[config.mk]
export PLATFORM = asap7
export DESIGN_NAME = count_bcd_display
export DESIGN_NICKNAME = d
export VERILOG_FILES = /design/src/rtl/count_disp_pkg.sv /design/src/rtl/seg7_dec.sv /design/src/rtl/count_bcd_display.sv
export SDC_FILE = /design/constraint.sdc
export NUM_CORES = 1
export LEC_CHECK = 0
export BUFFER_PORTS_ARGS = -buffer_cell BUFx2_ASAP7_75t_R
export CORE_ASPECT_RATIO = 1.1
export CORE_MARGIN = 1.5
export CORE_UTILIZATION = 53
export CORNER = BC
export DETAILED_ROUTE_END_ITERATION = 10
export PLACE_DENSITY = 0.9
export SLEW_MARGIN = 20
export SYNTH_ARGS = -nofsm -noshare
export SYNTH_HDL_FRONTEND = slang
export SYNTH_SLANG_ARGS = --single-unit
[constraint.sdc]
# times in ps, capacitances in fF
create_clock -name ck -period 190 [get_ports ck]
set_input_delay 19 -clock ck [delete_from_list [all_inputs] [get_ports ck]]
set_output_delay 19 -clock ck [all_outputs]
set_load 1 [all_outputs]
[src/rtl/count_disp_pkg.sv]
// count_disp_pkg: shared definitions for the counter BCD display block.
// Holds the conversion FSM state encoding, the seven-segment codes
// (gfedcba, active-high), the anode select codes and the add-3 helper
// used by the double-dabble engine.
package count_disp_pkg;

    // Conversion FSM states.
    typedef enum logic [1:0] {
        ST_IDLE  = 2'd0,
        ST_SHIFT = 2'd1,
        ST_DONE  = 2'd2
    } state_e;

    // Segment codes, bit0 = a ... bit6 = g.
    localparam logic [6:0] SEG_0     = 7'b0111111;
    localparam logic [6:0] SEG_1     = 7'b0000110;
    localparam logic [6:0] SEG_2     = 7'b1011011;
    localparam logic [6:0] SEG_3     = 7'b1001111;
    localparam logic [6:0] SEG_4     = 7'b1100110;
    localparam logic [6:0] SEG_5     = 7'b1101101;
    localparam logic [6:0] SEG_6     = 7'b1111101;
    localparam logic [6:0] SEG_7     = 7'b0000111;
    localparam logic [6:0] SEG_8     = 7'b1111111;
    localparam logic [6:0] SEG_9     = 7'b1101111;
    localparam logic [6:0] SEG_BLANK = 7'b0000000;

    // Digit enables, active-high.
    localparam logic [1:0] AN_ONES = 2'b01;
    localparam logic [1:0] AN_TENS = 2'b10;

    // Double-dabble correction: a BCD nibble of 5 or more gets +3 before
    // the shift so that it carries correctly into the next decade.
    function automatic logic [3:0] add3(input logic [3:0] nib);
        logic [3:0] res;
        res = (nib >= 4'd5) ? (nib + 4'd3) : nib;
        return res;
    endfunction

endpackage

[src/rtl/seg7_dec.sv]
// seg7_dec: combinational BCD digit to seven-segment decoder.
// Output is active-high, bit0 = a ... bit6 = g. Non-decimal inputs
// (10..15) produce a blank pattern.
module seg7_dec
    import count_disp_pkg::*;
(
    input  logic [3:0] digit,
    output logic [6:0] seg
);

    // Table lookup from digit to segment pattern.
    always_comb begin
        seg = SEG_BLANK;
        case (digit)
            4'd0:    seg = SEG_0;
            4'd1:    seg = SEG_1;
            4'd2:    seg = SEG_2;
            4'd3:    seg = SEG_3;
            4'd4:    seg = SEG_4;
            4'd5:    seg = SEG_5;
            4'd6:    seg = SEG_6;
            4'd7:    seg = SEG_7;
            4'd8:    seg = SEG_8;
            4'd9:    seg = SEG_9;
            default: seg = SEG_BLANK;
        endcase
    end

endmodule

[src/rtl/count_bcd_display.sv]
// count_bcd_display: samples the mod-21 event counter on a strobe, converts
// it to two BCD digits with a sequential shift-add-3 engine (IN_W shift
// cycles) and time-multiplexes the digits onto a 2-digit common-cathode
// seven-segment display.
//
// Handshake: q_in is captured on the posedge where q_vld=1 and the FSM is
// in IDLE; there is no ready output, the strobe is simply ignored while a
// conversion is running or finishing. busy is high from the capture edge
// until the FSM enters DONE; done pulses for one cycle in the cycle where
// bcd_tens/bcd_ones first show the new result.
//
// Optional build macro COUNT_BCD_PENDING_EN: adds a one-deep pending slot
// so that a strobe arriving while not IDLE is remembered (latest wins) and
// started straight from DONE.
module count_bcd_display
    import count_disp_pkg::*;
#(
    parameter int IN_W        = 5,
    parameter int REFRESH_DIV = 4
) (
    input  logic            ck,
    input  logic            rs,
    input  logic [IN_W-1:0] q_in,
    input  logic            q_vld,
    output logic            busy,
    output logic            done,
    output logic [3:0]      bcd_tens,
    output logic [3:0]      bcd_ones,
    output logic [6:0]      seg,
    output logic [1:0]      an,
    output logic [1:0]      dbg_state
);

    localparam int CNT_W = $clog2(IN_W + 1);
    localparam int RF_W  = (REFRESH_DIV > 1) ? $clog2(REFRESH_DIV) : 1;
    localparam int CAT_W = 8 + IN_W;

    // ------------------------------------------------------------------
    // Conversion state
    // ------------------------------------------------------------------
    state_e            state_q;
    logic              busy_q;
    logic              done_q;
    logic [3:0]        tens_q;
    logic [3:0]        ones_q;
    logic [IN_W-1:0]   sh_q;
    logic [7:0]        scr_q;
    logic [CNT_W-1:0]  cnt_q;

`ifdef COUNT_BCD_PENDING_EN
    logic              pend_v_q;
    logic [IN_W-1:0]   pend_q;
`endif

    // Combinational double-dabble step
    logic [7:0]        scr_adj;
    logic [CAT_W-1:0]  cat_adj;
    logic [CAT_W-1:0]  cat_shl;
    logic [7:0]        scr_nxt;
    logic [IN_W-1:0]   sh_nxt;

    // Add-3 correction on both scratch nibbles, then shift {scratch, shift}
    // left by one. The concatenation is rotated rather than shifted: its
    // MSB is always zero (a 5-bit value never needs more than 8 BCD bits),
    // so the rotate brings a zero into the shift register LSB and keeps
    // every bit of the vector in use.
    always_comb begin
        scr_adj = {add3(scr_q[7:4]), add3(scr_q[3:0])};
        cat_adj = {scr_adj, sh_q};
        cat_shl = {cat_adj[CAT_W-2:0], cat_adj[CAT_W-1]};
        scr_nxt = cat_shl[CAT_W-1:IN_W];
        sh_nxt  = cat_shl[IN_W-1:0];
    end

    // Conversion FSM with registered busy/done/digit outputs.
    always_ff @(posedge ck or posedge rs) begin
        if (rs) begin
            state_q  <= ST_IDLE;
            busy_q   <= 1'b0;
            done_q   <= 1'b0;
            tens_q   <= 4'd0;
            ones_q   <= 4'd0;
            sh_q     <= '0;
            scr_q    <= 8'd0;
            cnt_q    <= '0;
`ifdef COUNT_BCD_PENDING_EN
            pend_v_q <= 1'b0;
            pend_q   <= '0;
`endif
        end else begin
            done_q <= 1'b0;
            case (state_q)
                ST_IDLE: begin
                    if (q_vld) begin
                        sh_q    <= q_in;
                        scr_q   <= 8'd0;
                        cnt_q   <= '0;
                        busy_q  <= 1'b1;
                        state_q <= ST_SHIFT;
                    end
                end

                ST_SHIFT: begin
                    scr_q <= scr_nxt;
                    sh_q  <= sh_nxt;
                    if (cnt_q == CNT_W'(IN_W - 1)) begin
                        cnt_q   <= '0;
                        busy_q  <= 1'b0;
                        state_q <= ST_DONE;
                    end else begin
                        cnt_q <= cnt_q + CNT_W'(1);
                    end
`ifdef COUNT_BCD_PENDING_EN
                    // Remember the latest strobe seen while converting.
                    if (q_vld) begin
                        pend_v_q <= 1'b1;
                        pend_q   <= q_in;
                    end
`endif
                end

                ST_DONE: begin
                    tens_q  <= scr_q[7:4];
                    ones_q  <= scr_q[3:0];
                    done_q  <= 1'b1;
                    state_q <= ST_IDLE;
`ifdef COUNT_BCD_PENDING_EN
                    // A strobe in this very cycle is newer than the slot.
                    if (q_vld || pend_v_q) begin
                        sh_q     <= q_vld ? q_in : pend_q;
                        scr_q    <= 8'd0;
                        cnt_q    <= '0;
                        busy_q   <= 1'b1;
                        pend_v_q <= 1'b0;
                        state_q  <= ST_SHIFT;
                    end
`endif
                end

                default: begin
                    busy_q  <= 1'b0;
                    state_q <= ST_IDLE;
                end
            endcase
        end
    end

    assign busy      = busy_q;
    assign done      = done_q;
    assign bcd_tens  = tens_q;
    assign bcd_ones  = ones_q;
    assign dbg_state = state_q;

    // ------------------------------------------------------------------
    // Display multiplexer
    // ------------------------------------------------------------------
    logic [RF_W-1:0] rf_q;
    logic [RF_W-1:0] rf_d;
    logic [1:0]      an_q;
    logic [1:0]      an_d;
    logic [6:0]      seg_q;
    logic [6:0]      seg_d;
    logic [3:0]      tens_nxt;
    logic [3:0]      ones_nxt;
    logic [3:0]      mux_digit;
    logic [6:0]      dec_seg;

    // Refresh counter and anode toggle on wrap. The segment register is
    // fed from the next-cycle anode and digit values so that seg and an
    // always describe the same digit, including right after a conversion.
    always_comb begin
        rf_d = rf_q + RF_W'(1);
        an_d = an_q;
        if (rf_q == RF_W'(REFRESH_DIV - 1)) begin
            rf_d = '0;
            an_d = (an_q == AN_ONES) ? AN_TENS : AN_ONES;
        end

        tens_nxt = (state_q == ST_DONE) ? scr_q[7:4] : tens_q;
        ones_nxt = (state_q == ST_DONE) ? scr_q[3:0] : ones_q;

        mux_digit = (an_d == AN_TENS) ? tens_nxt : ones_nxt;

        // Leading-zero blanking on the tens position.
        if ((an_d == AN_TENS) && (tens_nxt == 4'd0)) begin
            seg_d = SEG_BLANK;
        end else begin
            seg_d = dec_seg;
        end
    end

    seg7_dec u_seg7_dec (
        .digit (mux_digit),
        .seg   (dec_seg)
    );

    // Display registers: refresh counter, anode select, segment pattern.
    always_ff @(posedge ck or posedge rs) begin
        if (rs) begin
            rf_q  <= '0;
            an_q  <= AN_ONES;
            seg_q <= SEG_BLANK;
        end else begin
            rf_q  <= rf_d;
            an_q  <= an_d;
            seg_q <= seg_d;
        end
    end

    assign seg = seg_q;
    assign an  = an_q;

endmodule

* Word-level counts from Yosys, hierarchy flattened *
Memory sizes are Yosys's and may differ from the RTL's.
Index checks and enable logic that the tools add are counted.

word-level totals
  register bits = 39
  bits in read-only memories = 112
  bits of input ports = 8
  output and inout port bits = 21
  memories kept = 1

memory list
  name              depth  bits a word  rd ports  clocked after memory_dff  write ports  RTL line        text
  (name not given)  16     7            1         0                         0            seg7_dec.sv:14  case (digit)

operators by class
  $add $sub $neg = 4
  order comparisons = 2
  eq/ne operators = 8
  multiplexer cells = 23
  bitwise logic cells = 1
  reductions and logical operators = 7

operator list
  operator             count
  $mux 4               5
  $pmux 8 s2           1
  $mux 2               5
  $pmux 5 s2           1
  $add 4x2->4 const B  2
  $ge 4x3->1 const B   2
  $mux 8               1
  $mux 7               1
  $eq 2x2->1 const B   3
  $mux 3               2
  $pmux 3 s2           1
  $mux 5               1
  $eq 2x1->1 const B   2
  $logic_not 4->1      1
  $ne 2x2->1 const B   2
  $pmux 2 s2           1
  $reduce_and 2->1     2
  $add 3x1->3 const B  1
  $eq 3x3->1 const B   1
  $mux 1               3
  $pmux 1 s3           1
  $reduce_and 3->1     1
  $add 2x1->2 const B  1
  $logic_not 2->1      1
  3 further kinds      3

* Longest topological paths before layout *
Gate-level depths: netlist (run 1).
An unclocked memory read counts as a cell.

  depth after elaboration = 7
  gate-level depth with buffers = 7
  depth with buffers taken out = 6

* Cells and area by module *
From an unflattened synthesis (run 1), not the netlist that was laid out.

second synthesis, totals
  cells, all modules = 234
  area total of the unflattened synthesis = 32.572 um^2

modules (own cells, without submodules)
  module             times used  cells an instance  area each (um^2)
  count_bcd_display  1           210                30.356
  seg7_dec           1           24                 2.216

* Worst setup path after synthesis (run 1) *
No wires, ideal clock.

  kind = register -> register
  start = register an_q[1], in the netlist an[1]
  end = register seg_q[6], in the netlist seg[6]
  data arrival time = 188.6 ps
  slack = -13.4 ps
  stages on the path, launching flop included = 8
  path buffers = 1
  clock period less this slack = 203.4 ps
  path through = DFFASRHQNx1 -> INVx4 -> OR4x1 -> BUFx6f -> AO221x2 -> AND2x4 -> NAND2x2 -> OA211x2

on the way
  longest elaborated chain between the ends = 7
  elaborated cells between the ends (all ways) = 8

ends and longest elaborated chain
  item                      RTL line                                            text
  start: declaration        count_bcd_display.sv:159                            logic [1:0] an_q;
  start signal: assignment  count_bcd_display.sv:205                            an_q <= an_d;
  $eq 2x1->1                count_bcd_display.sv:176                            an_d = (an_q == AN_ONES) ? AN_TENS : AN_ONES;
  $mux 2                    count_bcd_display.sv:176
  $mux 2 (*)                count_bcd_display.sv:174                            if (rf_q == RF_W'(REFRESH_DIV - 1)) begin
  $eq 2x2->1 (*)            count_bcd_display.sv:182, count_bcd_display.sv:185
  $mux 4                    count_bcd_display.sv:182                            mux_digit = (an_d == AN_TENS) ? tens_nxt : ones_nxt;
  $mem_v2 16x7              --
  $mux 7 (*)                count_bcd_display.sv:185                            if ((an_d == AN_TENS) && (tens_nxt == 4'd0)) begin
  named net seg_d[6]        count_bcd_display.sv:162                            logic [6:0] seg_d;
  end signal: assignment    count_bcd_display.sv:206                            seg_q <= seg_d;
  end: declaration          count_bcd_display.sv:161                            logic [6:0] seg_q;

The timed path passes the listed nets; every way through them passes the cells marked *.
A chain may end at the register's enable or synchronous reset.

* Worst setup path in the final report (run 1) *
  start = register rf_q[0]
  end = register seg_q[1], in the netlist seg[1]

on the way
  longest elaborated chain between the ends = 6
  elaborated cells between the ends (all ways) = 7

ends and longest elaborated chain
  item                      RTL line                                            text
  start: declaration        count_bcd_display.sv:157                            logic [RF_W-1:0] rf_q;
  start signal: assignment  count_bcd_display.sv:204                            rf_q <= rf_d;
  $eq 2x2->1 (*)            count_bcd_display.sv:174
  $mux 2 (*)                count_bcd_display.sv:174
  $eq 2x2->1 (*)            count_bcd_display.sv:182, count_bcd_display.sv:185
  $mux 4                    count_bcd_display.sv:182
  $mem_v2 16x7              --
  $mux 7 (*)                count_bcd_display.sv:185
  named net seg_d[1]        count_bcd_display.sv:162

Marks and branches as above.

==> run metrics, run 1 <==
outcome=complete, but fails checks; violated checks=setup timing; FF+latch count, synth=39; TritonCTS Buffers=5; Avg Inst Size Synth=0.1430 um^2; final WL=626 um; IO buf count=28; Lkg Pwr=22.21 nW; setup TNS=-80.38 ps; chip width=10.45 um; Pwr Total=0.001942 W; Core Region=57.93 um^2; worst hold path type=in -> reg; CP Cell Sequence=NOR2x1 -> OR3x2 -> AO221x1 -> OA211x2 -> OR3x1 -> AOI21x1; first-pass GRT wire length=1023 um; die area=116.9 um^2; CTS root buffer=BUFx2; CTS tree=done; gr usage total=0.06571; max-cap violations=0; CP Data Required Time=215 ps; I/O pins=29; library cells used by synthesis=36; CP Max Fanout=6; share of cells above drive strength 1=0.3839; vias post-DR=2499; endpoint type of the worst setup path=flop; power per cell area=46040 nW/um^2; FF-to-FF path depth=6; Slew @ Worst Pin=88.98 ps; Final ANT Viol Nets=0; final core utilization=0.7282; highest clock rate=4.804 GHz; VDD IR max=7.664 mV; clk sink count=39; diodes inserted=0; CP Launch Type=flop; unrepaired setup endpoints after global routing=yes; Final #Nets=344; drt first pass iters=3; height of the die=11.19 um; post-DP HPWL=468.5 um; vias in the first global route=2290; slowest stage delay, CP=55 ps; worst setup slack after layout=-18.14 ps; Post-synth ARST share=1.000; critical path arrival=233 ps; count of final setup violators=7; final hold violations=0; effective utilization at floorplan=0.5580; Slew headroom=0.7219; crit path kind=reg -> reg; vias per cell=6.343; FP Rows=29; Starting DRT DRC Count=70; prevailing post-synth register cell=DFFASRHQNx1; gp weighted congestion=0.5248; Pins Over Slew Limit=0; Max H-tree Level=2; DRC Markers=0; Synth Warn #=1; pin count of the biggest net entering global routing=27; clk_skew=3.389 ps; GRT Residual Overflow=0; clock tree buffer depth=2; worst hold path depth=3; P&R area growth vs syn=30.49%; cells after synthesis=226; sequential-to-total area share from yosys stat=0.4574; WL/cell=1.589 um; worst skew pair latency=39 ps; clock input transition at the sequential cells of the worst setup and hold paths=26 ps; minimum clock period=208.1 ps; Slowest-stage cell, CP=DFFASRHQNx1; Syn Std Cell Area=32.32 um^2; period utilization=1.095
metal layers:
metal / part of all wire / vias to the layer above / wire [um] / GRT usage
M1: - / 959 / - / -
M2: 0.35 / 1369 / 220 / 0.1381
M3: 0.53 / 147 / 331 / 0.1438
M4: 0.086 / 24 / 54 / 0.01744
M5: 0.030 / 0 / 19 / 0.01820
M6: 0 / 0 / 0 / 0
M7: 0 / - / 0 / 0
critical path: cells and delay by family (launching register included):
kind | cells | cell delay, ps
AOI/OAI and AO/OA | 3 | 65
DFF | 1 | 55
and+or+nand+nor | 3 | 74
sequential cells by signal, indices dropped and copies added (netlist names):
name	count
sh_q	5
seg	7
rf_q	2
bcd_ones	4
an	2
scr_q	8
busy	1
cnt_q	3
bcd_tens	4
done	1
dbg_state	2
kinds of logic (layout without fill, tap and decap cells):
logic type	count (synthesis)	count (layout)	synth area share
other	1	39	0.001353
flip-flops	39	39	0.4574
buffers and inverters	50	122	0.08615
XOR/XNOR	3	3	0.01488
AND/OR/NAND/NOR	58	58	0.1732
AO/OA/AOI/OAI	75	75	0.2670
cell usage in the layout, fill, tap and decap left out, types with 3 or more instances in the layout:
cell         synthesis  routed
AO21x1              22      22
NAND2x1             12      10
OA211x2              9       9
DFFASRHQNx1         39      39
OAI21x1              7       7
OA21x2              11      11
BUFx6f               2       5
AND2x2               5       5
OR4x1                4       3
AOI221x1             3       3
AO32x1               4       4
AOI21x1              7       7
BUFx2               10      34
TIEHIx1              1      39
BUFx3                1      44
NOR2x1               7       7
INVx1               35      35
NAND2x2              1       3
OAI22x1              4       4
OR3x1                7       6
AND3x1              13      13
final timing paths:
kind / to / slack, ps / startpoint
max in group asynchronous: dbg_state[1] / 125 / rs
hold / removal: busy / 5 / q_vld
setup reg to reg: seg[1] / -18 / rf_q[0]
setup / recovery: seg[1] / -18 / rf_q[0]
hold reg to reg: sh_q[3] / 39 / sh_q[3]
min in group asynchronous: bcd_tens[2] / 7 / rs
area by class of cell:
cell class	count	area, um^2
inverter	37	1.677
tap	58	1.691
clock buffer	7	0.7727
multi-input combinational	136	14.86
tie	39	1.706
timing repair buffer	78	6.692
sequential	39	14.78
fill	276	15.75
power by group:
part / internal [W] / switching (W) / leakage, nW
combinational: 0.000607 / 0.000580 / 17.1
sequential: 0.000481 / 0.0000814 / 4.47
clock: 0.0000947 / 0.0000981 / 0.598
total: 0.00118 / 0.000760 / 22.2
metrics by stage:
step	hold slack, ps	instance area [um^2]	setup slack, ps	cells
after floorplan	33.08	34.00	-11.60	264
after global placement	38.01	40.66	-8.555	380
after detailed placement	38.91	40.66	-9.876	380
after CTS	4.600	41.84	-15.00	391
after global routing	3.579	42.18	-23.36	394
final	5.174	42.18	-18.14	394
cells in the mapped netlist, drive strengths merged, types with 9 or more instances:
cell | instances | share of area
OA21 | 11 | 0.035
DFFASRHQN | 39 | 0.46
INV | 37 | 0.052
NAND2 | 13 | 0.037
AND3 | 13 | 0.035
AO21 | 22 | 0.060
BUF | 13 | 0.034
OA211 | 9 | 0.032
what timing repair did:
| item | 4_1_cts | 5_1_grt |
|---|---|---|
| resized for setup | 2 | 2 |
| endpoints found under the hold margin | 12 | 0 |
| pin swaps | 7 | 10 |
| setup buffers | 3 | 3 |
| endpoints found under the setup margin | 7 | 7 |
| hold buffers | 1 | 0 |
Note: power is estimated with default switching activity, not from simulation.
==> run 2: changes to the inputs <==
- ABC_CLOCK_PERIOD_IN_PS: default -> 190
- RECOVER_POWER: default -> 100
==> run 2 against run 1 <==
Compared with the run above:
- the run still ends with setup timing unresolved
- clock skew is 0.23 ps lower
- largest power group unchanged
- setup slack better by 0.66 ps
- wire length is 0.16% lower
==> run metrics, run 2 (synthesized netlist as in run 1, its figures left out) <==
Biggest register=scr_q (unchanged); most frequent cells in the layout=BUFx3 (44), DFFASRHQNx1 (39), TIEHIx1 (39) (unchanged); FP Rows=29 (unchanged); area post-placement=40.66 um^2 (unchanged); gr usage total=0.06571 (unchanged); CP Data Required Time=215 ps (about the same); outcome=complete, but fails checks (unchanged); Slew @ Worst Pin=86.57 ps (was 88.98 ps); P&R area growth vs syn=30.27% (was 30.49%); CP Launch Type=flop (unchanged); Max H-tree Level=2 (unchanged); endpoint type of the worst setup path=flop (unchanged); switching power total=0.0007593 W (was 0.0007599 W); combinational power share=0.611 (about the same); vias in the first global route=2290 (unchanged); final WL=625 um (was 626 um); clock input transition at the sequential cells of the worst setup and hold paths=26 ps (about the same); violated checks=setup timing (unchanged); height of the die=11.19 um (unchanged); drt first pass iters=3 (unchanged); WL/cell=1.586 um (was 1.589 um); count of final setup violators=7 (unchanged); Pins Over Slew Limit=0 (unchanged); highest clock rate=4.820 GHz (was 4.804 GHz); crit path kind=reg -> reg (unchanged); chip width=10.45 um (unchanged); fill cell count=277 (was 276); Slew headroom=0.7295 (was 0.7219); CTS tree=done (unchanged); Core Region=57.93 um^2 (unchanged); IO buf count=28 (unchanged); power per cell area=46090 nW/um^2 (was 46040 nW/um^2); commonest non-fill, non-tap cell in the layout=BUFx3 (unchanged); CTS root buffer=BUFx2 (unchanged); pre-CTS setup slack=-9.876 ps (unchanged); vias post-DR=2507 (was 2499); clock tree buffer depth=2 (unchanged); VDD IR max=7.695 mV (was 7.664 mV); I/O pins=29 (unchanged); gp weighted congestion=0.5248 (unchanged); Final ANT Viol Nets=0 (unchanged); worst setup slack after layout=-17.49 ps (was -18.14 ps); setup TNS=-77.57 ps (was -80.38 ps); max reg flops=8 (unchanged); Lkg Pwr=22.13 nW (was 22.21 nW); worst hold path type=in -> reg (unchanged); post-layout instance area=42.11 um^2 (was 42.18 um^2); clock group share of total power=0.099 (about the same); vias per cell=6.363 (was 6.343); clk sink count=39 (unchanged); sequential power share=0.290 (was 0.289); pin count of the biggest net entering global routing=27 (unchanged); effective utilization at floorplan=0.5580 (unchanged); worst skew pair latency=39 ps (about the same); minimum clock period=207.5 ps (was 208.1 ps); critical path arrival=233 ps (about the same); Starting DRT DRC Count=70 (unchanged); P_int=0.001182 W (about the same); post-DP HPWL=468.5 um (unchanged); GRT Residual Overflow=0 (unchanged); period utilization=1.092 (was 1.095); Multi-input gate area=14.86 um^2 (unchanged); first-pass GRT wire length=1023 um (unchanged); switching fraction of total power=0.3912 (was 0.3913); max-cap violations=0 (unchanged); clk_skew=3.156 ps (was 3.389 ps); die area=116.9 um^2 (unchanged); Storage cell area=14.78 um^2 (unchanged); unrepaired setup endpoints after global routing=yes (unchanged); share of cells above drive strength 1=0.3839 (unchanged); Final #Nets=344 (unchanged); diodes inserted=0 (unchanged); CP Max Fanout=6 (unchanged); final hold violations=0 (unchanged); TritonCTS Buffers=5 (unchanged); DRC Markers=0 (unchanged)
## run 2: metal layers
metal / share of wire / track usage / wire length [um]
M7: 0 / 0 / 0
M6: 0 / 0 / 0
M5: 0.032 / 0.01820 / 20
M4: 0.091 / 0.01744 / 57
M3: 0.52 / 0.1438 / 328
M2: 0.35 / 0.1381 / 219
## run 2: worst paths after layout
check | from | end | slack, ps | cells past startpoint
max reg2reg | rf_q[0] | seg[1] | -17 | 6
max in group asynchronous | rs | scr_q[5] | 105 | 4
min | q_vld | busy | 5 | 3
min in group asynchronous | rs | bcd_tens[2] | 6 | 3
max | rf_q[0] | seg[1] | -17 | 6
min reg2reg | sh_q[3] | sh_q[3] | 39 | 1
## run 2: layout make-up
cell class,instances,area share
multi-input cells,136,0.3528
flip-flops and latches,39,0.3511
repair buffers,78,0.1572
tie cells,39,0.04051
well taps,58,0.04017
inverters,37,0.03982
clock buffers,7,0.01835
## run 2: what timing repair did
action,in CTS,in global routing
setup buffers,3,3
pin swaps,7,10
setup endpoints to repair,7,7
endpoints found under the hold margin,12,0
hold buffers,1,0
resized for setup,2,2
## run 2: critical path: stages (launching register included)
cell         delay [ps]
DFFASRHQNx1          55
NOR2x1               20
OR3x2                32
AO221x1              28
OA211x2              28
OR3x1                22
AOI21x1               9
## run 2: power groups by stage
stage / logic [W] / clock network, W / registers [W]
after floorplan: 0.000882 / 0 / 0.000568
after global placement: 0.00114 / 0 / 0.000568
after detailed placement: 0.00115 / 0 / 0.000570
after CTS: 0.00118 / 0.000193 / 0.000561
after global routing: 0.00124 / 0.000201 / 0.000568
final: 0.00119 / 0.000192 / 0.000563
## run 2: through the flow
step	total power, W	util	instances	hold WS [ps]
2_1_floorplan	0.001450	-	264	33.08
3_3_place_gp	0.001706	0.7020	380	38.01
3_5_place_dp	0.001725	0.7020	380	38.91
4_1_cts	0.001931	0.7224	391	4.600
5_1_grt	0.002006	0.7269	394	3.579
6_report	0.001941	0.7269	394	5.311
==> run 3: changes to the inputs <==
- ABC_AREA: default -> 1
- SYNTH_HIERARCHICAL: default -> 1
- SYNTH_MINIMUM_KEEP_SIZE: default -> 0
==> run 3 against run 2 <==
Compared with the run above:
- the flow still finishes with violations (setup timing)
- via count decreased by 12%
- register-to-register slack got worse by 21 ps
- total power up 8.5%
- critical endpoint is now seg[4]
- area after synthesis rose by 1.6%
- non-clock buffer count decreased by 1
- largest power group unchanged
- clock power down 19%
- combinational power grew 17%
- sequential cell count unchanged
- clock skew rose by 1.3 ps
- final cell count increased by 2.3%
==> run metrics, run 3 <==
outcome=complete, but fails checks (unchanged); violated checks=setup timing (unchanged); post-synthesis adder-cell area fraction=0 (unchanged); FF+latch count, synth=39 (unchanged); vias in the first global route=2206 (was 2290); Post-synth ARST share=1.000 (unchanged); Synth Warn #=33 (was 1); Final #Nets=350 (was 344); CP Data Required Time=216 ps (was 215 ps); I/O pins=29 (unchanged); vias post-DR=2199 (was 2507); Simple-Gate Fraction of Synth Area=0.1678 (was 0.1732); highest clock rate=4.383 GHz (was 4.820 GHz); Slew headroom=0.5908 (was 0.7295); Avg Inst Size Synth=0.1416 um^2 (was 0.1430 um^2); TritonCTS Buffers=5 (unchanged); worst skew pair latency=40 ps (was 39 ps); Biggest register=scr_q (unchanged); critical path arrival=254 ps (was 233 ps); chip width=10.51 um (was 10.45 um); Starting DRT DRC Count=34 (was 70); Pwr Total=0.002105 W (was 0.001941 W); GRT Residual Overflow=0 (unchanged); pre-CTS setup slack=-38.93 ps (was -9.876 ps); cells after synthesis=232 (was 226); largest family of logic cells by synthesized area=compound AO/OA/AOI/OAI gates (unchanged); minimum clock period=228.1 ps (was 207.5 ps); height of the die=11.26 um (was 11.19 um); diodes inserted=0 (unchanged); Commonest cells post-synth=INVx1 (44), DFFASRHQNx1 (39), NOR2x1 (23) (was DFFASRHQNx1 (39), INVx1 (35), AO21x1 (22)); vias per cell=5.457 (was 6.363); clk sink count=39 (unchanged); max reg flops=8 (unchanged); most frequent cells in the layout=BUFx2 (47), INVx1 (42), DFFASRHQNx1 (39), TIEHIx1 (39), BUFx3 (31) (was BUFx3 (44), DFFASRHQNx1 (39), TIEHIx1 (39)); Synth top area share=0.4501 (was 0.4574); Pins Over Slew Limit=0 (unchanged); crit path kind=reg -> reg (unchanged); Core Region=60.36 um^2 (was 57.93 um^2); VDD IR max=9.412 mV (was 7.695 mV); count of final setup violators=7 (unchanged); library cells used by synthesis=29 (was 36); final WL=542 um (was 625 um); most common cell in the netlist=INVx1 (was DFFASRHQNx1); worst hold path depth=3 (unchanged); DRC Markers=0 (unchanged); first-pass GRT wire length=967 um (was 1023 um); CTS root buffer=BUFx2 (unchanged); commonest non-fill, non-tap cell in the layout=BUFx2 (was BUFx3); period utilization=1.201 (was 1.092); die area=118.3 um^2 (was 116.9 um^2); WL/cell=1.345 um (was 1.586 um); power per cell area=50080 nW/um^2 (was 46090 nW/um^2); share of cells above drive strength 1=0.3528 (was 0.3839); CTS tree=done (unchanged); drt first pass iters=3 (unchanged); clock tree buffer depth=2 (unchanged); prevailing post-synth register cell=DFFASRHQNx1 (unchanged); IO buf count=28 (unchanged); Slew @ Worst Pin=130.9 ps (was 86.57 ps); post-synth top area cell=DFFASRHQNx1 (unchanged); Max H-tree Level=2 (unchanged); unrepaired setup endpoints after global routing=yes (unchanged); CP Launch Type=flop (unchanged); clock input transition at the sequential cells of the worst setup and hold paths=30 ps (was 26 ps); fill cell count=311 (was 277); pin count of the biggest net entering global routing=40 (was 27); Final ANT Viol Nets=0 (unchanged); FF-to-FF path depth=11 (was 6); effective utilization at floorplan=0.5442 (was 0.5580); gr usage total=0.06207 (was 0.06571); endpoint type of the worst setup path=flop (unchanged); P&R area growth vs syn=27.96% (was 30.27%); gp weighted congestion=0.5150 (was 0.5248); sequential-to-total area share from yosys stat=0.4501 (was 0.4574); Lkg Pwr=21.48 nW (was 22.13 nW); CP Max Fanout=8 (was 6); worst setup slack after layout=-38.14 ps (was -17.49 ps); synth top area cells=DFFASRHQNx1 (45%), AOI21x1 (7.8%), OAI21x1 (7.1%), NOR2x1 (6.1%), INVx1 (5.9%) (was DFFASRHQNx1 (46%), AO21x1 (6.0%), INVx1 (4.7%), AND3x1 (3.5%), OA21x2 (3.5%)); xor/xnor share of the synthesized area=0.04394 (was 0.01488); worst hold path type=in -> reg (unchanged); post-DP HPWL=434.6 um (was 468.5 um); Syn Std Cell Area=32.85 um^2 (was 32.32 um^2); clk_skew=4.435 ps (was 3.156 ps); max-cap violations=0 (unchanged); final hold violations=0 (unchanged); Compound-Gate Fraction of Synth Area=0.2255 (was 0.2670); FP Rows=30 (was 29)
-- run 3: cell count changes in the layout (fill, tap and decap cells not counted), sizes merged, moves of 7 or more --
cell   previous run  this run
INV              37        51
OAI21             7        20
AO21             22        10
AND3             13         1
XOR2              2         9
NOR2              7        26
OA211             9         0
OR3               7         0
AOI21             7        22
-- run 3: per-layer routing --
metal	up-vias	global-route usage	wire length (um)
M1	894	-	-
M2	1186	0.1101	171
M3	94	0.1487	318
M4	25	0.01973	34
M5	0	0.01967	18
M6	0	0	0
M7	-	0	0
-- run 3: cells by family (layout without fill, tap and decap cells) --
logic type	count (synthesis)	after routing
AO/OA/AOI/OAI	65	65
XOR/XNOR	9	9
AND/OR/NAND/NOR	57	58
buffers and inverters	61	133
flip-flops	39	39
other	1	39
-- run 3: cell type report --
type | count | area [um^2] | share of cell area
clock buffer | 5 | 0.3645 | 0.008672
clock inverter | 3 | 0.2333 | 0.005550
inverter | 48 | 2.274 | 0.05411
multi-input combinational | 132 | 14.57 | 0.3465
sequential | 39 | 14.78 | 0.3517
tap | 60 | 1.750 | 0.04162
tie | 39 | 1.706 | 0.04058
timing repair buffer | 77 | 6.357 | 0.1512
-- run 3: final timing paths --
check                         start      endpoint  slack [ps]
max                         rf_q[0]        seg[4]         -38
min                           q_vld  dbg_state[0]           4
max reg2reg                 rf_q[0]        seg[4]         -38
min reg2reg                scr_q[0]   bcd_ones[0]          41
max in group asynchronous        rs         an[0]         114
min in group asynchronous        rs         an[1]          24
-- run 3: where the power goes --
| group | switching [W] | leakage, nW | internal (W) |
|---|---|---|---|
| Sequential | 0.0000763 | 4.41 | 0.000482 |
| Combinational | 0.000743 | 16.7 | 0.000648 |
| Clock | 0.000111 | 0.381 | 0.0000452 |
| Total | 0.000930 | 21.5 | 0.00117 |
-- run 3: metrics by stage --
| step | utilization | hold WS [ps] | std cells | area (um^2) | TNS, ps |
|---|---|---|---|---|---|
| after floorplan | - | 23.45 | 270 | 34.54 | -400.9 |
| after global placement | 0.6691 | 37.22 | 382 | 40.39 | -239.1 |
| after detailed placement | 0.6691 | 36.62 | 382 | 40.39 | -267.8 |
| after CTS | 0.6978 | 2.456 | 402 | 42.12 | -246.6 |
| after global routing | 0.6964 | 1.876 | 403 | 42.03 | -329.9 |
| final | 0.6964 | 3.671 | 403 | 42.03 | -259.5 |
-- run 3: repair_timing --
| action | CTS | global route |
|---|---|---|
| hold endpoints to repair | 43 | 0 |
| resized for setup | 2 | 0 |
| cloned | 1 | 0 |
| setup buffers | 5 | 1 |
| hold buffers | 6 | 0 |
| pin swaps | 9 | 3 |
| endpoints found under the setup margin | 7 | 7 |
-- run 3: critical path: stages (launching register included) --
cell         delay, ps
DFFASRHQNx1         46
BUFx2               19
OA21x2              19
AOI21x1              9
BUFx6f              18
NAND2x2             11
OAI21x1             23
NOR2x2              16
NOR2x2              18
AOI211x1            13
INVx1                9
AOI21x1              9
